This run uses the IHP SG13G2 PDK with a modified .lib file. The gates' delay, capacitance and power values were changed, so the results differ from those of the original IHP SG13G2. The other PDK files (.lef, .gds, wire RC) are unchanged.

`src/rtl/uart_tx_arbiter_if.sv`:
```
// Handshake bundle between byte-stream requesters, the TX arbiter
// and the UART TX FIFO write port.
interface uart_tx_arbiter_if #(
  parameter int NUM_REQ = 4
);
  logic [NUM_REQ-1:0]   req_valid;
  logic [8*NUM_REQ-1:0] req_data;
  logic [NUM_REQ-1:0]   req_last;
  logic [NUM_REQ-1:0]   req_ready;
  logic                 fifo_wr_en;
  logic [7:0]           fifo_din;
  logic                 fifo_full;
  logic [NUM_REQ-1:0]   grant;
  logic                 busy;

  modport master (
    output req_valid,
    output req_data,
    output req_last,
    output fifo_full,
    input  req_ready,
    input  fifo_wr_en,
    input  fifo_din,
    input  grant,
    input  busy
  );

  modport slave (
    input  req_valid,
    input  req_data,
    input  req_last,
    input  fifo_full,
    output req_ready,
    output fifo_wr_en,
    output fifo_din,
    output grant,
    output busy
  );
endinterface

```
`src/rtl/uart_tx_arbiter.sv`:
```
// Burst-granular round-robin arbiter sharing the UART TX FIFO write port.
// Define UART_ARB_TAG_EN to prefix each grant with a {4'hA, id} header byte.
module uart_tx_arbiter #(
  parameter int NUM_REQ   = 4,
  parameter int MAX_BURST = 16
) (
  input  logic              clk,
  input  logic              reset,
  uart_tx_arbiter_if.slave  bus
);

  localparam int IW = (NUM_REQ > 1) ? $clog2(NUM_REQ) : 1;

  localparam logic [1:0] S_IDLE  = 2'd0;
  localparam logic [1:0] S_BURST = 2'd2;
`ifdef UART_ARB_TAG_EN
  localparam logic [1:0] S_TAG   = 2'd1;
`endif

  logic [1:0]         state_q, state_d;
  logic [NUM_REQ-1:0] grant_q, grant_d;
  logic [IW-1:0]      gidx_q, gidx_d;
  logic [IW-1:0]      rr_q, rr_d;
  logic [7:0]         cnt_q, cnt_d;

  logic               sel_found;
  logic [IW-1:0]      sel_idx;
  logic               own_valid;
  logic               own_last;
  logic [7:0]         own_data;
  logic               xfer;
  logic               burst_end;
  logic [IW-1:0]      nxt_ptr;
`ifdef UART_ARB_TAG_EN
  logic [3:0]         tag_id;
`endif

  // First valid requester at or after rr_q, wrapping modulo NUM_REQ.
  always_comb begin
    int k;
    logic [IW-1:0] kk;
    sel_found = 1'b0;
    sel_idx   = '0;
    k         = 0;
    kk        = '0;
    for (int i = 0; i < NUM_REQ; i++) begin
      k = int'(rr_q) + i;
      if (k >= NUM_REQ) k = k - NUM_REQ;
      kk = IW'(k);
      if (!sel_found && bus.req_valid[kk]) begin
        sel_found = 1'b1;
        sel_idx   = kk;
      end
    end
  end

  assign own_valid = bus.req_valid[gidx_q];
  assign own_last  = bus.req_last[gidx_q];
  assign own_data  = bus.req_data[{gidx_q, 3'b000} +: 8];
  assign nxt_ptr   = (int'(gidx_q) == NUM_REQ - 1) ? '0 : gidx_q + 1'b1;
`ifdef UART_ARB_TAG_EN
  assign tag_id    = 4'(gidx_q);
`endif

  always_comb begin
    bus.req_ready  = '0;
    bus.fifo_wr_en = 1'b0;
    bus.fifo_din   = 8'h00;
    xfer           = 1'b0;
    case (state_q)
      S_BURST: begin
        bus.req_ready  = grant_q & {NUM_REQ{~bus.fifo_full}};
        xfer           = own_valid & ~bus.fifo_full;
        bus.fifo_wr_en = xfer;
        bus.fifo_din   = xfer ? own_data : 8'h00;
      end
`ifdef UART_ARB_TAG_EN
      S_TAG: begin
        bus.fifo_wr_en = ~bus.fifo_full;
        bus.fifo_din   = bus.fifo_full ? 8'h00 : {4'hA, tag_id};
      end
`endif
      default: begin
        bus.req_ready  = '0;
      end
    endcase
  end

  // Tag byte is not a data byte, so it never touches cnt_q.
  assign burst_end = xfer &
                     (own_last | (cnt_q == 8'(MAX_BURST - 1)));

  always_comb begin
    state_d = state_q;
    grant_d = grant_q;
    gidx_d  = gidx_q;
    rr_d    = rr_q;
    cnt_d   = cnt_q;
    case (state_q)
      S_IDLE: begin
        if (sel_found) begin
          grant_d = NUM_REQ'(1) << sel_idx;
          gidx_d  = sel_idx;
          cnt_d   = 8'd0;
`ifdef UART_ARB_TAG_EN
          state_d = S_TAG;
`else
          state_d = S_BURST;
`endif
        end
      end
`ifdef UART_ARB_TAG_EN
      S_TAG: begin
        if (!bus.fifo_full) state_d = S_BURST;
      end
`endif
      S_BURST: begin
        if (burst_end) begin
          state_d = S_IDLE;
          grant_d = '0;
          gidx_d  = '0;
          cnt_d   = 8'd0;
          rr_d    = nxt_ptr;
        end else if (xfer) begin
          cnt_d   = cnt_q + 8'd1;
        end
      end
      default: begin
        state_d = S_IDLE;
        grant_d = '0;
        gidx_d  = '0;
        cnt_d   = 8'd0;
      end
    endcase
  end

  always_ff @(posedge clk or posedge reset) begin
    if (reset) begin
      state_q <= S_IDLE;
      grant_q <= '0;
      gidx_q  <= '0;
      rr_q    <= '0;
      cnt_q   <= 8'd0;
    end else begin
      state_q <= state_d;
      grant_q <= grant_d;
      gidx_q  <= gidx_d;
      rr_q    <= rr_d;
      cnt_q   <= cnt_d;
    end
  end

  assign bus.grant = grant_q;
  assign bus.busy  = (state_q != S_IDLE);

  a_no_overflow: assert property (
    @(posedge clk) disable iff (reset)
    bus.fifo_full |-> !bus.fifo_wr_en);

  a_grant_onehot: assert property (
    @(posedge clk) disable iff (reset)
    $onehot0(grant_q));

  a_ready_owner: assert property (
    @(posedge clk) disable iff (reset)
    (bus.req_ready & ~grant_q) == '0);

endmodule

```
`src/flat_wrapper.sv`:
```
// flat-port wrapper written by rule: the top's interface ports become plain ports
module uart_tx_arbiter_flat 
#(
  parameter int NUM_REQ   = 4,
  parameter int MAX_BURST = 16
)
  (clk, reset, bus_req_valid, bus_req_data, bus_req_last, bus_fifo_full, bus_req_ready, bus_fifo_wr_en, bus_fifo_din, bus_grant, bus_busy);
  uart_tx_arbiter_if #(.NUM_REQ(NUM_REQ)) bus_i ();
  input  logic clk;
  input  logic reset;
  input wire logic [$bits(bus_i.req_valid)-1:0] bus_req_valid;
  input wire logic [$bits(bus_i.req_data)-1:0] bus_req_data;
  input wire logic [$bits(bus_i.req_last)-1:0] bus_req_last;
  input wire logic [$bits(bus_i.fifo_full)-1:0] bus_fifo_full;
  output wire logic [$bits(bus_i.req_ready)-1:0] bus_req_ready;
  output wire logic [$bits(bus_i.fifo_wr_en)-1:0] bus_fifo_wr_en;
  output wire logic [$bits(bus_i.fifo_din)-1:0] bus_fifo_din;
  output wire logic [$bits(bus_i.grant)-1:0] bus_grant;
  output wire logic [$bits(bus_i.busy)-1:0] bus_busy;
  assign bus_i.req_valid = bus_req_valid;
  assign bus_i.req_data = bus_req_data;
  assign bus_i.req_last = bus_req_last;
  assign bus_i.fifo_full = bus_fifo_full;
  assign bus_req_ready = bus_i.req_ready;
  assign bus_fifo_wr_en = bus_i.fifo_wr_en;
  assign bus_fifo_din = bus_i.fifo_din;
  assign bus_grant = bus_i.grant;
  assign bus_busy = bus_i.busy;
  uart_tx_arbiter #(.NUM_REQ(NUM_REQ), .MAX_BURST(MAX_BURST)) u_core (.clk(clk), .reset(reset), .bus(bus_i));
endmodule
```
`config.mk`:
```
export PLATFORM = ihp-sg13g2
export DESIGN_NAME = uart_tx_arbiter_flat
export DESIGN_NICKNAME = d
export VERILOG_FILES = /design/src/rtl/uart_tx_arbiter_if.sv /design/src/rtl/uart_tx_arbiter.sv /design/src/flat_wrapper.sv
export SDC_FILE = /design/constraint.sdc
export NUM_CORES = 1
export LEC_CHECK = 0
export BUFFER_PORTS_ARGS = -buffer_cell sg13g2_buf_2
export CAP_MARGIN = 5
export CORE_UTILIZATION = 49
export DETAILED_ROUTE_END_ITERATION = 6
export LIB_FILES = /design/modified/sg13g2_stdcell_typ_1p20V_25C.lib
export PLACE_DENSITY = 0.9
export SETUP_SLACK_MARGIN = 0.05
export SKIP_CTS_REPAIR_TIMING = 1
export SYNTH_ARGS = -nofsm -noshare
export SYNTH_HDL_FRONTEND = slang
export SYNTH_SLANG_ARGS = --single-unit
```
`constraint.sdc`:
```
create_clock -name clk -period 1.1 [get_ports clk]
set_clock_uncertainty 0.2 [all_clocks]
set_input_delay 0.055 -clock clk [delete_from_list [all_inputs] [get_ports clk]]
set_output_delay 0.055 -clock clk [all_outputs]
set_load 0.02 [all_outputs]
```
`ihp-sg13g2_excerpts/config.mk`:
```
# Excerpt of ihp-sg13g2/config.mk
# The design's config.mk overrides what is set with ?=.
export DONT_USE_CELLS += \
sg13g2_lgcp_1 \
sg13g2_sighold \
sg13g2_slgcp_1 \
sg13g2_dfrbp_2
export MIN_ROUTING_LAYER    ?= Metal2
export MAX_ROUTING_LAYER    ?= Metal5
```
`ihp-sg13g2_excerpts/tech.lef`:
```
# Excerpt of ihp-sg13g2/lef/sg13g2_tech.lef
LAYER Metal1
  TYPE ROUTING ;
  DIRECTION HORIZONTAL ;
  PITCH 0.42 ;
  WIDTH 0.16 ;
END Metal1
LAYER Metal2
  TYPE ROUTING ;
  DIRECTION VERTICAL ;
  PITCH 0.48 ;
  WIDTH 0.20 ;
END Metal2
LAYER Metal3
  TYPE ROUTING ;
  DIRECTION HORIZONTAL ;
  PITCH 0.42 ;
  WIDTH 0.20 ;
END Metal3
LAYER Metal4
  TYPE ROUTING ;
  DIRECTION VERTICAL ;
  PITCH 0.48 ;
  WIDTH 0.20 ;
END Metal4
LAYER Metal5
  TYPE ROUTING ;
  DIRECTION HORIZONTAL ;
  PITCH 0.42 ;
  WIDTH 0.20 ;
END Metal5
# Excerpt of ihp-sg13g2/lef/sg13g2_stdcell.lef
SITE CoreSite
  CLASS CORE ;
  SIZE 0.48 BY 3.78 ;
END CoreSite
```
`ihp-sg13g2_excerpts/setRC.tcl`:
```
# Excerpt of ihp-sg13g2/setRC.tcl
# kohm/um and pF/um, for estimates until the routed wires are extracted.
set_layer_rc -layer Metal2 -resistance 2.53519E-03 -capacitance 1.69121E-04
set_layer_rc -layer Metal3 -resistance 1.54329E-03 -capacitance 1.82832E-04
set_layer_rc -layer Metal4 -resistance 6.31424E-04 -capacitance 1.66454E-04
set_layer_rc -layer Metal5 -resistance 6.84051E-04 -capacitance 8.57431E-05
set_wire_rc -signal -resistance 2.07259E-03 -capacitance 1.73072E-04
set_wire_rc -clock -resistance 2.48603E-03 -capacitance 1.44812E-04
```
`ihp-sg13g2_excerpts/modified/cells.lib`:
```
/* modified .lib: these are not the original PDK's values */
/* An excerpt, not the whole library; the values are the modified ones that the flow read. Cells:
   for some kinds of gate, the type with the most total area after synthesis of run 1. Some cells of
   the worst setup path after layout of run 1 are included. Delay tables are given for some arcs of
   that path, cut to the rows and columns near its slews and loads. Further tables are examples,
   with their first few index points only. Everything else is left out. */
/* /design/modified/sg13g2_stdcell_typ_1p20V_25C.lib (modified) */
library (sg13g2_stdcell_typ_1p20V_25C) {
  delay_model : table_lookup;
  capacitive_load_unit (1,pf);
  leakage_power_unit : "1pW";
  time_unit : "1ns";
  voltage_unit : "1V";
  input_threshold_pct_fall : 50;
  input_threshold_pct_rise : 50;
  nom_voltage : 1.2;
  output_threshold_pct_fall : 50;
  output_threshold_pct_rise : 50;
  slew_lower_threshold_pct_fall : 20;
  slew_lower_threshold_pct_rise : 20;
  slew_upper_threshold_pct_fall : 80;
  slew_upper_threshold_pct_rise : 80;
  power_lut_template (POWER_7x7ds1) {
    variable_1 : input_transition_time;
    variable_2 : total_output_net_capacitance;
  }
  lu_table_template (TIMING_DELAY_7x7ds1) {
    variable_1 : input_net_transition;
    variable_2 : total_output_net_capacitance;
  }
  power_lut_template (passive_POWER_7x1ds1) {
    variable_1 : input_transition_time;
  }
  cell (sg13g2_a21oi_1) {
    area : 9.072;
    cell_leakage_power : 49.2251;
    pin (Y) {
      direction : "output";
      function : "!((A1*A2)+B1)";
      max_capacitance : 0.3;
      timing () {
        related_pin : "A1";
        timing_sense : negative_unate;
        timing_type : combinational;
        cell_rise (TIMING_DELAY_7x7ds1) {
          index_1 ("0.0186, 0.0966");
          index_2 ("0.001, 0.0234");
          values ( \
            "0.0267388, 0.101861", \
            "0.0414092, 0.120362" \
          );
        }
      }
    }
    pin (A1) {
      direction : "input";
      capacitance : 0.002381;
    }
    pin (A2) {
      direction : "input";
      capacitance : 0.0024091;
    }
    pin (B1) {
      direction : "input";
      capacitance : 0.00227385;
    }
  }
  cell (sg13g2_and2_1) {
    area : 9.072;
    cell_leakage_power : 77.0616;
    pin (X) {
      direction : "output";
      function : "(A*B)";
      max_capacitance : 0.3;
    }
    pin (A) {
      direction : "input";
      capacitance : 0.00203405;
    }
    pin (B) {
      direction : "input";
      capacitance : 0.0020289;
    }
  }
  cell (sg13g2_and3_2) {
    area : 12.7008;
    pin (X) {
      direction : "output";
      function : "(A*B*C)";
      max_capacitance : 0.6;
      timing () {
        related_pin : "B";
        timing_sense : positive_unate;
        timing_type : combinational;
        cell_rise (TIMING_DELAY_7x7ds1) {
          index_1 ("0.0186, 0.0966");
          index_2 ("0.001, 0.0468, 0.078");
          values ( \
            "0.11625, 0.201642, 0.245063", \
            "0.147441, 0.233214, 0.276856" \
          );
        }
      }
    }
    pin (A) {
      direction : "input";
      capacitance : 0.00204357;
    }
    pin (B) {
      direction : "input";
      capacitance : 0.00201917;
    }
    pin (C) {
      direction : "input";
      capacitance : 0.00202227;
    }
  }
  cell (sg13g2_buf_4) {
    area : 14.5152;
    cell_leakage_power : 178.798;
    pin (X) {
      direction : "output";
      function : "A";
      max_capacitance : 1.2;
    }
    pin (A) {
      direction : "input";
      capacitance : 0.00333193;
    }
  }
  cell (sg13g2_buf_8) {
    area : 23.5872;
    pin (X) {
      direction : "output";
      function : "A";
      max_capacitance : 2.4;
      timing () {
        related_pin : "A";
        timing_sense : positive_unate;
        timing_type : combinational;
        cell_rise (TIMING_DELAY_7x7ds1) {
          index_1 ("0.0186, 0.0966");
          index_2 ("0.001, 0.1872");
          values ( \
            "0.0514008, 0.118414", \
            "0.0861842, 0.154279" \
          );
        }
      }
    }
    pin (A) {
      direction : "input";
      capacitance : 0.0077092;
    }
  }
  cell (sg13g2_dfrbpq_1) {
    area : 48.9888;
    cell_leakage_power : 301.204;
    pin (Q) {
      direction : "output";
      function : "IQ";
      max_capacitance : 0.3;
    }
    pin (CLK) {
      direction : "input";
      capacitance : 0.00243732;
      internal_power () {
        rise_power (passive_POWER_7x1ds1) {
          index_1 ("0.0186, 0.0966");
          values ( \
            "0.00740136, 0.00714254" \
          );
        }
      }
    }
    pin (D) {
      direction : "input";
      capacitance : 0.00124927;
    }
    pin (RESET_B) {
      direction : "input";
      capacitance : 0.00447626;
    }
    ff (IQ,IQN) {
      clear : "RESET_B'";
      clocked_on : "CLK";
      next_state : "D";
    }
  }
  cell (sg13g2_dfrbpq_2) {
    area : 50.8032;
    pin (Q) {
      direction : "output";
      function : "IQ";
      max_capacitance : 0.6;
      timing () {
        related_pin : "CLK";
        timing_sense : non_unate;
        timing_type : rising_edge;
        cell_rise (TIMING_DELAY_7x7ds1) {
          index_1 ("0.0186, 0.0966");
          index_2 ("0.001, 0.0468, 0.078");
          values ( \
            "0.128959, 0.184219, 0.217759", \
            "0.157872, 0.213124, 0.246639" \
          );
        }
      }
    }
    pin (CLK) {
      direction : "input";
      capacitance : 0.00244557;
    }
    pin (D) {
      direction : "input";
      capacitance : 0.00125249;
    }
    pin (RESET_B) {
      direction : "input";
      capacitance : 0.00451503;
    }
    ff (IQ,IQN) {
      clear : "RESET_B'";
      clocked_on : "CLK";
      next_state : "D";
    }
  }
  cell (sg13g2_inv_1) {
    area : 5.4432;
    cell_leakage_power : 57.9629;
    pin (Y) {
      direction : "output";
      function : "!(A)";
      max_capacitance : 0.3;
    }
    pin (A) {
      direction : "input";
      capacitance : 0.00283878;
    }
  }
  cell (sg13g2_inv_2) {
    area : 7.2576;
    pin (Y) {
      direction : "output";
      function : "!(A)";
      max_capacitance : 0.6;
      timing () {
        related_pin : "A";
        timing_sense : negative_unate;
        timing_type : combinational;
        cell_rise (TIMING_DELAY_7x7ds1) {
          index_1 ("0.0186, 0.0966, 0.174");
          index_2 ("0.001, 0.0468");
          values ( \
            "0.00965617, 0.0455231", \
            "0.0181783, 0.0684266", \
            "0.0223163, 0.0864567" \
          );
        }
      }
    }
    pin (A) {
      direction : "input";
      capacitance : 0.00561813;
    }
  }
  cell (sg13g2_mux4_1) {
    area : 38.1024;
    cell_leakage_power : 209.239;
    pin (X) {
      direction : "output";
      function : "(A0*(!S0*!S1))+(A1*(S0*!S1))+(A2*(!S0*S1))+(A3*(S0*S1))";
      max_capacitance : 0.3;
      timing () {
        related_pin : "A0";
        timing_sense : positive_unate;
        timing_type : combinational;
        cell_rise (TIMING_DELAY_7x7ds1) {
          index_1 ("0.0186, 0.0966");
          index_2 ("0.001, 0.0234");
          values ( \
            "0.0797459, 0.125962", \
            "0.0988587, 0.145153" \
          );
        }
      }
      internal_power () {
        related_pin : "S1";
        rise_power (POWER_7x7ds1) {
          index_1 ("0.0186, 0.0966");
          index_2 ("0.001, 0.0234");
          values ( \
            "0.0050568, 0.00526026", \
            "0.00525631, 0.00550274" \
          );
        }
      }
    }
    pin (A0) {
      direction : "input";
      capacitance : 0.00292152;
    }
    pin (A1) {
      direction : "input";
      capacitance : 0.00289773;
    }
    pin (A2) {
      direction : "input";
      capacitance : 0.0029201;
    }
    pin (A3) {
      direction : "input";
      capacitance : 0.00298495;
    }
    pin (S0) {
      direction : "input";
      capacitance : 0.00866122;
    }
    pin (S1) {
      direction : "input";
      capacitance : 0.00526895;
    }
  }
  cell (sg13g2_nand2_1) {
    area : 7.2576;
    cell_leakage_power : 51.9972;
    pin (Y) {
      direction : "output";
      function : "!(A*B)";
      max_capacitance : 0.3;
      timing () {
        related_pin : "A";
        timing_sense : negative_unate;
        timing_type : combinational;
        cell_rise (TIMING_DELAY_7x7ds1) {
          index_1 ("0.0186, 0.0966");
          index_2 ("0.001, 0.0234");
          values ( \
            "0.0149939, 0.0573278", \
            "0.0288457, 0.0854786" \
          );
        }
      }
    }
    pin (A) {
      direction : "input";
      capacitance : 0.00236646;
    }
    pin (B) {
      direction : "input";
      capacitance : 0.00244206;
    }
  }
  cell (sg13g2_nor2_2) {
    area : 10.8864;
    pin (Y) {
      direction : "output";
      function : "!(A+B)";
      max_capacitance : 0.3;
      timing () {
        related_pin : "B";
        timing_sense : negative_unate;
        timing_type : combinational;
        cell_fall (TIMING_DELAY_7x7ds1) {
          index_1 ("0.0186, 0.0966");
          index_2 ("0.001, 0.0234, 0.039");
          values ( \
            "0.0163984, 0.0395166, 0.0539956", \
            "0.0320656, 0.0722513, 0.0908352" \
          );
        }
      }
    }
    pin (A) {
      direction : "input";
      capacitance : 0.00452659;
    }
    pin (B) {
      direction : "input";
      capacitance : 0.00437137;
    }
  }
  cell (sg13g2_nor3_1) {
    area : 9.072;
    cell_leakage_power : 58.0013;
    pin (Y) {
      direction : "output";
      function : "!(A+B+C)";
      max_capacitance : 0.3;
    }
    pin (A) {
      direction : "input";
      capacitance : 0.00234856;
    }
    pin (B) {
      direction : "input";
      capacitance : 0.00235736;
    }
    pin (C) {
      direction : "input";
      capacitance : 0.00226103;
    }
  }
  cell (sg13g2_o21ai_1) {
    area : 9.072;
    cell_leakage_power : 89.9144;
    pin (Y) {
      direction : "output";
      function : "!((A1+A2)*B1)";
      max_capacitance : 0.3;
      timing () {
        related_pin : "A1";
        timing_sense : negative_unate;
        timing_type : combinational;
        cell_rise (TIMING_DELAY_7x7ds1) {
          index_1 ("0.0186, 0.0966");
          index_2 ("0.001, 0.0234");
          values ( \
            "0.0374312, 0.125231", \
            "0.053395, 0.143378" \
          );
        }
      }
      internal_power () {
        related_pin : "B1";
        rise_power (POWER_7x7ds1) {
          index_1 ("0.0186, 0.0966, 0.174");
          index_2 ("0.001, 0.0234, 0.039");
          values ( \
            "0.000932116, 0.00121478, 0.00121058", \
            "0.000847703, 0.00108487, 0.00110632", \
            "0.000929313, 0.00100525, 0.0010803" \
          );
        }
      }
    }
    pin (A1) {
      direction : "input";
      capacitance : 0.00273096;
    }
    pin (A2) {
      direction : "input";
      capacitance : 0.00270589;
    }
    pin (B1) {
      direction : "input";
      capacitance : 0.0025998;
    }
  }
  cell (sg13g2_or3_2) {
    area : 14.5152;
    cell_leakage_power : 124.381;
    pin (X) {
      direction : "output";
      function : "(A+B+C)";
      max_capacitance : 0.6;
      timing () {
        related_pin : "A";
        timing_sense : positive_unate;
        timing_type : combinational;
        cell_rise (TIMING_DELAY_7x7ds1) {
          index_1 ("0.0186, 0.0966");
          index_2 ("0.001, 0.0468, 0.078");
          values ( \
            "0.0506387, 0.100726, 0.130596", \
            "0.0804066, 0.130974, 0.160758" \
          );
        }
      }
    }
    pin (A) {
      direction : "input";
      capacitance : 0.00201684;
    }
    pin (B) {
      direction : "input";
      capacitance : 0.0019668;
    }
    pin (C) {
      direction : "input";
      capacitance : 0.00186943;
    }
  }
  cell (sg13g2_xnor2_1) {
    area : 14.5152;
    cell_leakage_power : 97.3835;
    pin (Y) {
      direction : "output";
      function : "!(A^B)";
      max_capacitance : 0.3;
      timing () {
        related_pin : "A";
        timing_sense : non_unate;
        timing_type : combinational;
        cell_rise (TIMING_DELAY_7x7ds1) {
          index_1 ("0.0186, 0.0966, 0.174");
          index_2 ("0.001, 0.0234");
          values ( \
            "0.0533082, 0.182687", \
            "0.080299, 0.214211", \
            "0.0970663, 0.24144" \
          );
        }
      }
    }
    pin (A) {
      direction : "input";
      capacitance : 0.004385;
    }
    pin (B) {
      direction : "input";
      capacitance : 0.00396888;
    }
  }
}
```
The following results are with the modified .lib, not the original.
Yosys cells after proc, flatten, opt, wreduce, memory -nomap -nowiden
Index checks and enable logic that the tools add are counted.
Operators by class
  $add $sub $neg: 9
  order comparisons: 9
  eq/ne operators: 6
  shifts and indexed selects: 2
  muxes and demuxes: 41
  bitwise logic cells: 5
  reduce and logical (&&, ||, !) cells: 11
Operator list (count)
  two-way mux 8 bit: 5
  variable part select 32 x 6 -> 8 bit: 1
  two-way mux 2 bit: 12
  one-hot mux 8 bit (2 select lines): 1
  < comparator 2 x 3 -> 1 bit, second input constant: 5
  binary-select mux 1 bit (select 2 bit): 6
  two-way mux 4 bit: 3
  two-way mux 1 bit: 11
  greater-or-equal comparator 3 bit, second input constant: 3
  adder 8 x 1 -> 8 bit, second input constant: 1
  == test 8 x 4 -> 1 bit, second input constant: 1
  one-hot mux 2 bit (2 select lines): 2
  one-hot mux 4 bit (2 select lines): 1
  subtractor 2 x 1 -> 2 bit, second input constant: 4
  adder 2 x 2 -> 3 bit, second input constant: 2
  AND reduction 2 bit: 3
  bitwise AND 4 bit: 1
  != test 2 x 1 -> 1 bit, second input constant: 2
  left shift 1 x 2 -> 4 bit, first input constant: 1
  adder 2 x 1 -> 3 bit, second input constant: 1
  greater-or-equal comparator 2 x 3 -> 1 bit, second input constant: 1
  logical AND 1 bit: 3
  zero test 1 bit: 3
  != test 3 x 1 -> 1 bit, second input constant: 1
  other kinds (8): 9
Word-level totals
  bits in registers: 18
  bits of input ports: 43
  output and inout bits: 18
  logic and storage cells: 88

Logic depth before layout (Yosys ltp)
Gate-level depths: netlist of run 1.
  depth in word-level cells: 17
  depth in mapped cells: 8
  mapped depth without buffers: 6

Least setup slack after synthesis of run 1
No wires, ideal clock.
  path kind: register to output
  start: reg u_core.state_q[1]
  end: out bus_fifo_din[0]
  arrival time: 0.738 ns
  data required time: 0.845 ns
  slack: 0.107 ns
  cell stages (with the launch flop): 7
  path buffers: 1
  cells stage by stage: dfrbpq_1 -> nor2b_2 -> and3_2 -> nor2_2 -> inv_2 -> buf_8 -> and2_1
On the way
  word-level cells in the longest chain between the ends: 2
RTL lines
  start, declared: RTL line uart_tx_arbiter.sv:20  | logic [1:0] state_q, state_d;
  start signal, assigned: RTL line uart_tx_arbiter.sv:145  | state_q <= state_d;
  == test 2 bit: RTL line uart_tx_arbiter.sv:70  | case (state_q)
  two-way mux 8 bit: RTL line uart_tx_arbiter.sv:70
  end, declared: RTL line flat_wrapper.sv:17  | output wire logic [$bits(bus_i.fifo_din)-1:0] bus_fifo_din;
No other way between the ends.

Worst setup path in the final report of run 1
  start: reg u_core.state_q[1]
  end: out bus_fifo_din[2]
Same word-level chain as after synthesis.

Use of the excerpt's cells after synthesis of run 1
Instances and area
  dfrbpq_1: count 17, area 832.8 um^2
  mux4_1: count 9, area 342.9 um^2
  o21ai_1: count 14, area 127.0 um^2
  and2_1: count 12, area 108.9 um^2
  inv_1: count 14, area 76.2 um^2
  a21oi_1: count 8, area 72.6 um^2
  nand2_1: count 9, area 65.3 um^2
  nor3_1: count 4, area 36.3 um^2
  buf_4: count 2, area 29.0 um^2
  and3_2: count 2, area 25.4 um^2
  buf_8: count 1, area 23.6 um^2
  or3_2: count 1, area 14.5 um^2
  xnor2_1: count 1, area 14.5 um^2
  nor2_2: count 1, area 10.9 um^2
  inv_2: count 1, area 7.3 um^2
  types not in the excerpt (20): count 42, area 477.1 um^2
  all cells: count 138, area 2264.3 um^2

Slew, load and delay along the final worst setup path of run 1
Loads are pin plus wire capacitance. Wire resistance can move a delay away from a plain table lookup.
Launch
  path kind: register to output
  clock arrival at the launching flip-flop: 0.1763 ns
Arcs
  dfrbpq_2: arc CLK->Q, edge in and out rise->rise, wire delay to the input 0.0000 ns, slew at the input 0.0618 ns, output load 0.0203 pF, arc delay 0.1681 ns
  nor2b_2: arc B_N->Y, edge in and out rise->rise, wire delay to the input 0.0002 ns, slew at the input 0.0411 ns, output load 0.0096 pF, arc delay 0.0953 ns
  and3_2: arc B->X, edge in and out rise->rise, wire delay to the input 0.0000 ns, slew at the input 0.0467 ns, output load 0.0091 pF, arc delay 0.1425 ns
  nor2_2: arc B->Y, edge in and out rise->fall, wire delay to the input 0.0000 ns, slew at the input 0.0433 ns, output load 0.0127 pF, arc delay 0.0362 ns
  inv_2: arc A->Y, edge in and out fall->rise, wire delay to the input 0.0001 ns, slew at the input 0.0282 ns, output load 0.0306 pF, arc delay 0.0346 ns
  buf_8: arc A->X, edge in and out rise->rise, wire delay to the input 0.0006 ns, slew at the input 0.0372 ns, output load 0.0149 pF, arc delay 0.0647 ns
  and2_1: arc A->X, edge in and out rise->rise, wire delay to the input 0.0002 ns, slew at the input 0.0200 ns, output load 0.0109 pF, arc delay 0.0932 ns
  buf_8: arc A->X, edge in and out rise->rise, wire delay to the input 0.0002 ns, slew at the input 0.0530 ns, output load 0.0253 pF, arc delay 0.0754 ns
At the end point
  arrival time: 0.8882 ns
  data required time: 0.8450 ns
  slack: -0.0432 ns

The following results are with the modified .lib, not the original.
==> metrics.md, run 1 <==
| Metric | Value |
|---|---|
| Initial antenna violation count | 0 |
| Vias in the first global route | around 1300 |
| Worst min path class | in -> reg |
| DR top layer | Metal4 |
| Post-synthesis cell area | between 0.002 and 0.0025 mm^2 |
| Post-synthesis sequential area ratio | 0.368 |
| Metal3 wire len | about 2.6 mm |
| I/O pin total | 61 |
| Synth warn | 1 |
| Fin area | 0.00323 mm^2 |
| Slew Limit Fails | 0 |
| Layout area overhead | 42.7% |
| Syn nets | 181 |
| Total design power | around 0.0024 W |
| Core area | 0.00435 mm^2 |
| CTS Buf Count | 5 |
| Starting density of the core | 0.521 |
| CTS clk-pin slew, worst paths | around 0.06 ns |
| Clock sinks | 17 |
| Metal4 wire length | 348 um |
| GP Congestion | roughly 0.6 |
| Fin crit period | about 1.1 ns |
| Failing checks | hold timing, setup timing |
| FF-to-FF setup slack | around 0.09 ns |
| Reg-to-reg critical path endpoint | u_core.cnt_q[2] |
| Vias | 1401 |
| GRT Util Overall | 0.0770 |
| Max-Cap Viols | 0 |
| Clock Tree Root | buf_2 |
| Clock Latency Late Sink | between 0.15 and 0.2 ns |
| FF-to-FF Start | u_core.gidx_q[1] |
| Pre-CTS setup slack | ~0.084 ns |
| CTS tree | built |
| Maximum vdd drop | 9.04 mV |
| Final wirelength | ~6.0 mm |
| Critical path capture point type | primary output |
| PnR worst setup slack | -0.0432 ns |
| Crit-path max FO | 7 |
| Total die area | between 0.01 and 0.015 mm^2 |
| WP data required | between 0.8 and 0.9 ns |
| Period utilization | 1.04 |
| Cells taking the most area after synthesis | dfrbpq_1, mux4_1, o21ai_1, and2_1, inv_1 |
| Fmax | approximately 870 MHz |
| Static leakage | 69.5 nW |
| Hold Path Origin | bus_req_valid[3] |
| Crit start category | flip-flop |
| Layout Nets | about 270 |
| First-pass GRT wire length | around 9 mm |
| Top cell type's share of synthesized area | 0.368 |
| DR iter-0 viols | roughly 190 |
| Synth Area per Inst | around 16 um^2 |
| Worst hold path stage count | 4 |
| Overflow after GRT | 0 |
| H-tree levels | 2 |
| Hold endpoint | u_core.gidx_q[0] |
| Largest net degree at the start of global routing | 9 |
| Pins over their fanout limit | 0 |
| Setup CP Type | reg -> out |
| Worst-margin pin slew | 0.213 ns |
| Vias per Instance | 6.25 |
| DIE HEIGHT | between 100 and 150 um |
| Row count | 17 |
| # setup viols final | 5 |
| Drt first pass iters | 4 |
| Die width | around 100 um |
| Reg2reg path depth | 6 |
| Drt drc | 0 |
| RSZ-0062 raised after global routing | yes |
| Wl on Metal2 | just over 3 mm |
| Share of cells above drive strength 1 | 0.388 |
| Dpl cell area | between 0.002 and 0.003 mm^2 |
| Antenna-violating nets left | 0 |
| Final Hold Vio Count | 9 |
| N_taps | 0 |
| Fill cell count | 186 |
| Cell taking the most area after synthesis | dfrbpq_1 |
| Seq cells post-synth | 17 |
| Synth Instances | around 140 |
| Power density over the cells | around 740 mW/mm^2 |
| Clock Tree Buf Depth | 2 |
| Status | finished with violations |
| Detail Placement HPWL | roughly 4.7 mm |
| Antenna fix cells | 0 |
| Max transition margin | 0.915 |
| Port Buffers | 60 |
| Synth unique cells | 35 |
| Avg WL per Cell | 27.0 um |
| Crit path DAT | 0.89 ns |
| Worst hold slack | -0.113 ns |
area by class of cell:
type	count	area [um^2]	area share
Sequential cell	17	836	0.259
Clock buffer	8	72.6	0.0225
Timing Repair Buffer	83	947	0.293
Multi-Input combinational cell	101	1290	0.400
Inverter	15	83.5	0.0258
cells by family after synthesis:
group                  share of synthesized area
XOR/XNOR                                 0.00641
AO/OA/AOI/OAI                              0.135
AND/OR/NAND/NOR                            0.256
buffers and inverters                     0.0673
flip-flops                                 0.368
multiplexers                               0.167
metal layers:
metal,vias to the layer above,track usage
Metal3,77,0.116
Metal5,-,0
Metal1,689,-
Metal4,0,0
Metal2,635,0.203
synthesized netlist by cell type:
cell type and number:
a21o_1 4, a21oi_1 8, a21oi_2 3, a22oi_1 1, and2_1 12, and3_2 2, and4_1 1, buf_1 1
buf_2 1, buf_4 2, buf_8 1, dfrbpq_1 17, inv_1 14, inv_2 1, mux2_1 2, mux4_1 9
nand2_1 9, nand2b_1 2, nand3_1 6, nand3b_1 3, nand4_1 5, nor2_1 3, nor2_2 1, nor2b_1 1
nor2b_2 1, nor3_1 4, nor3_2 1, nor4_1 3, o21ai_1 14, or2_1 1, or2_2 1, or3_1 1
or3_2 1, or4_1 1, xnor2_1 1
sequential cells by signal (all words and copies together), names as in the netlist:
signal,flops
u_core.rr_q,2
u_core.state_q,1
u_core.gidx_q,2
u_core.cnt_q,8
u_core.bus.grant,4
worst max path at each step:
stage,startpoint,end,slack [ns]
finish,u_core.state_q[1],bus_fifo_din[2],-0.04
global route,u_core.state_q[1],bus_fifo_din[2],-0.10
global placement,u_core.gidx_q[1],bus_fifo_din[3],0.11
CTS,u_core.state_q[1],bus_fifo_din[5],-0.12
detailed placement,u_core.state_q[1],bus_fifo_din[5],0.08
floorplan,u_core.state_q[1],bus_fifo_din[0],0.11
worst max-delay path: stages (launching register included):
cell and delay (ns):
dfrbpq_2 0.17, nor2b_2 0.10, and3_2 0.14, nor2_2 0.04, inv_2 0.03, buf_8 0.06
and2_1 0.09, buf_8 0.08
stage by stage:
stage | util | setup TNS (ns) | instances
2_1_floorplan | - | 0 | 138
3_3_place_gp | 0.644 | 0 | 201
3_5_place_dp | 0.644 | 0 | 201
4_1_cts | 0.660 | -0.882 | 209
5_1_grt | 0.743 | -0.586 | 224
6_report | 0.743 | -0.182 | 224
cell usage in the layout, fill, tap and decap left out, drive strengths merged:
master        n
buf          85
dfrbpq       17
inv          15
o21ai        14
and2         12
a21oi        11
mux4          9
nand2         9
nand3         6
dlygate4sd3   6
nand4         5
nor3          5
a21o          4
nor2          4
nand3b        3
nor4          3
mux2          2
or2           2
nand2b        2
and3          2
nor2b         2
or3           2
and4          1
a22oi         1
or4           1
xnor2         1
power by group:
group,total [W],internal [W],switching (W)
logic,0.00128,0.000628,0.000655
registers,0.000875,0.000746,0.000130
clock network,0.000247,0.000107,0.000140
Power figures use the tool's default switching activity.
==> run 2: changes to the inputs <==
CORE_ASPECT_RATIO = 1.25   (was default)
CORE_UTILIZATION = 45   (was 49)
HOLD_SLACK_MARGIN = 0.15   (was default)
PLACE_DENSITY = 0.87   (was 0.9)
clock period = 0.9 ns   (was 1.1 ns; I/O delays follow)
The following results are with the modified .lib, not the original.
==> run 2 against run 1 <==
The run still ends with hold timing, setup timing unresolved. Die area grew 6.1%. Design area grew 8.5%. Critical path type unchanged. Cell count grew 11%. Routed wire length grew 7.1%. Sequential share of layout area shrank 1.9 points. Setup slack lost 0.16 ns. First-iteration DRC count shrank 29%. Critical path depth is the same. Global-route usage grew 0.26 points. Utilization shrank 0.56 points. Power grew 34%.
==> metrics.md, run 2 (synthesis gave the netlist of run 1 again) <==
| Metric | Value |
|---|---|
| Fmax | 904 MHz |
| Fill cell count | 215 |
| Share of cells above drive strength 1 | 0.468 |
| Worst hold path stage count | 5 |
| CP max stage delay | 0.15 ns |
| Max transition margin | 0.920 |
| Total die area | 0.0113 mm^2 |
| H-tree levels | 2 |
| Clock Tree Root | buf_4 |
| Power density over the cells | 916 mW/mm^2 |
| Worst hold slack | -0.0212 ns |
| Hold Path Origin | bus_req_valid[1] |
| N_taps | 0 |
| Worst path cell trace | nor2b_2 -> and3_2 -> nor2_2 -> inv_2 -> buf_8 -> and2_2 -> buf_8 |
| Critical path capture point type | primary output |
| Final wirelength | 6.47 mm |
| I/O pin total | 61 |
| Worst min path class | in -> reg |
| Layout Nets | 290 |
| Maximum vdd drop | 13.4 mV |
| CTS tree | built |
| Crit path DAT | 0.86 ns |
| Worst-margin pin slew | around 0.20 ns |
| Detail Placement HPWL | 5.02 mm |
| Crit-path max FO | 7 |
| Pre-CTS setup slack | -0.111 ns |
| CP top delay family | simple AND/OR/NAND/NOR gates |
| CP Buf/Inv Count | 3 |
| Largest Register | u_core.cnt_q |
| Drt drc | 0 |
| Slew Limit Fails | 0 |
| Reg-to-reg critical path endpoint | u_core.cnt_q[2] |
| Drt first pass iters | 4 |
| Vias | approximately 1400 |
| Die width | slightly below 100 um |
| Final Hold Vio Count | 7 |
| Crit start category | flip-flop |
| Row count | 20 |
| Clock sinks | 17 |
| # setup viols final | 30 |
| Fin crit period | between 1 and 1.5 ns |
| Pins over their fanout limit | 0 |
| Initial antenna violation count | 0 |
| Most common cell after layout, fill and taps aside | buf_2 |
| RSZ-0062 raised after global routing | yes |
| Period utilization | 1.23 |
| Reg2reg path depth | 7 |
| Max-Cap Viols | 0 |
| Core area | about 0.0048 mm^2 |
| DIE HEIGHT | 114 um |
| Starting density of the core | 0.476 |
| Port Buffers | 60 |
| Static leakage | 76.7 nW |
| Failing checks | hold timing, setup timing |
| Hold endpoint | u_core.bus.grant[2] |
| DR iter-0 viols | approximately 130 |
| PnR worst setup slack | -0.206 ns |
| First-pass GRT wire length | ~9.4 mm |
| GP Congestion | about 0.62 |
| Slowest CP cell | and3_2 |
| CTS clk-pin slew, worst paths | 0.03 ns |
| FF-to-FF setup slack | -0.13 ns |
| Commonest non-fill, non-tap cells in the layout | buf_2, buf_1, inv_1, o21ai_1, buf_8 |
| Vias in the first global route | 1388 |
| Clock Tree Buf Depth | 2 |
| Layout area overhead | 54.8% |
| Avg WL per Cell | 26.1 um |
| CTS Buf Count | 5 |
| Largest net degree at the start of global routing | 9 |
| Antenna-violating nets left | 0 |
| Status | finished with violations |
| Vias per Instance | between 5 and 6 |
| CP dominant cell by count | buf_8 |
| Max reg flops | 8 |
| Clock Latency Late Sink | 0.17 ns |
| Antenna fix cells | 0 |
| Overflow after GRT | 0 |
| WP data required | between 0.6 and 0.7 ns |
| GRT Util Overall | 0.0796 |
| Setup CP Type | reg -> out |
| FF-to-FF Start | u_core.gidx_q[1] |
-- run 2: cell count changes in the layout (fill, tap and decap cells not counted), sizes merged --
cell and change:
dlygate4sd3 -5, buf +29
-- run 2: how the worst max path moves through the flow --
stage,from,endpoint,cells past startpoint
after CTS,u_core.gidx_q[1],bus_fifo_din[0],5
after global routing,u_core.state_q[1],bus_fifo_din[5],7
after detailed placement,u_core.state_q[1],u_core.bus.grant[1],5
final,u_core.state_q[1],bus_fifo_din[1],7
after global placement,u_core.state_q[1],u_core.bus.grant[1],5
after floorplan,u_core.state_q[1],bus_fifo_din[0],6
-- run 2: layout make-up --
class,count,area [um^2],share of cell area
multi-input combinational,101,1340,0.383
timing repair buffer,107,1140,0.325
inverter,15,83.5,0.0238
clock buffer,8,99.8,0.0285
sequential,17,842,0.240
-- run 2: layer usage --
metal	part of all wire	global-route usage	wire, um
Metal5	0	0	0
Metal4	0.059	0.00135	385
Metal3	0.43	0.119	2780
Metal2	0.51	0.210	3310
-- run 2: worst register-to-register path, stage delays in order (launching register included) --
cell and delay [ns]:
dfrbpq_2 0.16, mux2_1 0.09, and3_2 0.10, buf_1 0.07, buf_2 0.07, nor3_2 0.15
or3_1 0.08, a21oi_1 0.03
-- run 2: per-stage QoR --
step	instances	total power (W)	utilization	TNS (ns)	instance area [um^2]
floorplan	138	0.00204	-	-0.162	2320
global placement	227	0.00246	0.642	-0.512	3050
detailed placement	227	0.00251	0.642	-0.825	3050
CTS	235	0.00290	0.663	-2.74	3150
global route	248	0.00343	0.737	-4.66	3510
finish	248	0.00321	0.737	-3.36	3510
-- run 2: where the power goes --
group	total [W]	internal (W)	switching (W)
combinational	0.00180	0.000885	0.000911
clock	0.000368	0.000200	0.000168
sequential	0.00105	0.000920	0.000127
==> run 3: changes to the inputs <==
ABC_AREA = 1   (was default)
CAP_MARGIN = 20   (was 5)
CORE_UTILIZATION = 47   (was 45)
clock period = 1 ns   (was 0.9 ns; I/O delays follow)
The following results are with the modified .lib, not the original.
==> run 3 against run 2 <==
The flow finishes with violations (hold timing). Global-route usage decreased by 0.94 points. Area after synthesis is 24% higher. Critical path depth up 1. Highest routed layer unchanged. Die area increased by 12%. Design area grew 22%. Sequential power is 8% lower. Routed wire length grew 23%. Largest cell class unchanged.
==> metrics.md, run 3 <==
| Metric | Value |
|---|---|
| Crit start category | flip-flop |
| H-tree levels | 2 |
| Main combinational cell family by area after synthesis | simple AND/OR/NAND/NOR gates |
| Port Buffers | 60 |
| Antenna-violating nets left | 0 |
| Fill cell count | about 230 |
| Vias per Instance | approximately 5.7 |
| Clock Latency Late Sink | roughly 0.17 ns |
| Starting density of the core | 0.490 |
| Total die area | roughly 0.013 mm^2 |
| WP data required | roughly 0.75 ns |
| Fmax | a little over 1000 MHz |
| Static leakage | around 97 nW |
| Row count | 22 |
| Status | finished with violations |
| Wl on Metal2 | between 4 and 5 mm |
| Metal3 wire len | 3.37 mm |
| Total design power | ~0.0036 W |
| CTS tree | built |
| Commonest non-fill, non-tap cells in the layout | buf_2, nand2_1, inv_1 |
| Dpl cells | roughly 320 |
| Cell taking the most area after synthesis | dfrbpq_1 |
| Max transition margin | 0.948 |
| Maximum vdd drop | 8.63 mV |
| Antenna fix cells | 0 |
| Synth unique cells | 21 |
| Failing checks | hold timing |
| Post-synthesis sequential area ratio | 0.297 |
| Synth Instances | between 200 and 250 |
| Clock share of power | 0.092 |
| Worst-margin pin slew | approximately 0.13 ns |
| Most common cell after layout, fill and taps aside | buf_2 |
| Fin crit period | slightly below 1 ns |
| Drt first pass iters | 4 |
| Synth Area per Inst | between 10 and 15 um^2 |
| Part of the power in registers | 0.268 |
| Clock sinks | 17 |
| Syn nets | about 290 |
| Compound-Gate Fraction of Synth Area | 0.191 |
| Metal4 wire length | between 400 and 500 um |
| Layout Cells excl Fill | 351 |
| Initial antenna violation count | 0 |
| Die width | around 100 um |
| Pre-CTS setup slack | roughly 0.02 ns |
| Post-synthesis cell area | between 0.002 and 0.003 mm^2 |
| Overflow after GRT | 0 |
| Combinational Power Share | 0.640 |
| GRT Util Overall | 0.0703 |
| Power density over the cells | ~840 mW/mm^2 |
| Critical path capture point type | primary output |
| Layout area overhead | 52.4% |
| Post-synthesis xor/xnor area fraction | 0.0311 |
| Vias | about 2000 |
| Vias in the first global route | around 1700 |
| Most used DFF post-synth | dfrbpq_1 |
| Internal power component | a little over 0.002 W |
| Largest Register | u_core.cnt_q |
| GP Congestion | 0.507 |
| Setup CP Type | reg -> out |
| Clock Tree Buf Depth | 2 |
| Synth top cells by count | inv_1, nand2_1, nand3_1, a21oi_1, o21ai_1 |
| Clock Tree Root | buf_4 |
| Synth warn | 1 |
| Top cell type's share of synthesized area | 0.297 |
| Pins over their fanout limit | 0 |
| Max reg flops | 8 |
| Final Hold Vio Count | 2 |
| Layout Nets | 393 |
| CTS Buf Count | 5 |
| DIE HEIGHT | 121 um |
| Final wirelength | about 8 mm |
| Crit-path max FO | 7 |
| I/O pin total | 61 |
| Seq cells post-synth | 17 |
| RSZ-0062 raised after global routing | yes |
| Detail Placement HPWL | about 5.3 mm |
| Avg WL per Cell | 22.8 um |
| CTS clk-pin slew, worst paths | around 0.030 ns |
| Most frequent cell after synthesis | inv_1 |
| Layout Utilization | 0.748 |
| Period utilization | 0.978 |
| Max-Cap Viols | 0 |
| Share of cells above drive strength 1 | 0.387 |
| Core area | 0.00571 mm^2 |
| Switch share | 0.440 |
| PnR worst setup slack | between 0.02 and 0.025 ns |
| Worst min path class | in -> reg |
| Worst hold slack | -0.0184 ns |
| Sw power | about 0.0016 W |
| Simple-gate share of the synthesized area | 0.352 |
| Post-synthesis mux area share | 0 |
| N_taps | 0 |
| # setup viols final | 0 |
| Largest net degree at the start of global routing | 9 |
| First-pass GRT wire length | between 9 and 10 mm |
| Slew Limit Fails | 0 |
| Crit path DAT | around 0.73 ns |
| DR iter-0 viols | roughly 150 |
| Cells taking the most area after synthesis | dfrbpq_1, nand2_1, nand3_1, inv_1, nand2_2 |
| Drt drc | 0 |
[run 3: changes by cell type after synthesis, moves of 8 or more]
cell      previous run  this run
nand2_2              0        21
o21ai_1             14        22
inv_1               14        43
nand2_1              9        38
and2_1              12         0
mux4_1               9         0
nand2b_1             2        18
a21oi_1              8        23
nand3_1              6        29
[run 3: path summary, 6_finish.rpt]
| path | startpoint | end | slack [ns] | cells past startpoint |
|---|---|---|---|---|
| min reg2reg | u_core.cnt_q[4] | u_core.cnt_q[4] | 0.01 | 2 |
| min in group asynchronous | reset | u_core.bus.grant[3] | 0.23 | 3 |
| max in group asynchronous | reset | u_core.rr_q[1] | 0.19 | 4 |
| max | u_core.gidx_q[0] | bus_fifo_din[3] | 0.02 | 8 |
| min | bus_fifo_full | u_core.cnt_q[0] | -0.02 | 7 |
| max reg2reg | u_core.rr_q[0] | u_core.cnt_q[5] | 0.07 | 11 |
[run 3: area by class of cell]
type / count / area [um^2] / area share
clock buffer: 8 / 99.8 / 0.0234
inverter: 46 / 299 / 0.0702
multi-input combinational: 173 / 1650 / 0.388
sequential: 17 / 842 / 0.197
timing repair buffer: 107 / 1370 / 0.321
[run 3: kinds of logic (layout without fill, tap and decap cells)]
kind of cell	after synthesis	count (layout)
AOI/OAI and AO/OA	55	55
xor gates and xnor gates	6	6
buffers and inverters	54	161
DFF	17	17
and+or+nand+nor	112	112
[run 3: power by group through the flow]
stage               clock network [W]  logic (W)  registers, W
detailed placement                  0    0.00155      0.000963
finish                       0.000333    0.00230      0.000966
CTS                          0.000334    0.00156      0.000957
floorplan                           0    0.00107      0.000974
global route                 0.000361    0.00253      0.000990
global placement                    0    0.00150      0.000958
[run 3: layer usage]
layer,vias up,share of wire,track usage
Metal1,1006,-,-
Metal2,908,0.53,0.182
Metal3,71,0.42,0.109
Metal4,0,0.051,0.000399
Metal5,-,0,0
[run 3: worst max-delay path, stage by stage, from the launching register on]
cell and delay, ns:
dfrbpq_2 0.16, buf_8 0.08, inv_8 0.02, buf_8 0.06, nand2b_1 0.03, nand3_1 0.05
a21o_1 0.07, inv_2 0.02, buf_8 0.06
[run 3: metrics by stage]
step,setup TNS [ns],area [um^2]
after floorplan,0,2800
after global placement,0,3390
after detailed placement,0,3390
after CTS,-1.06,3490
after global routing,-0.0260,4270
final,0,4270
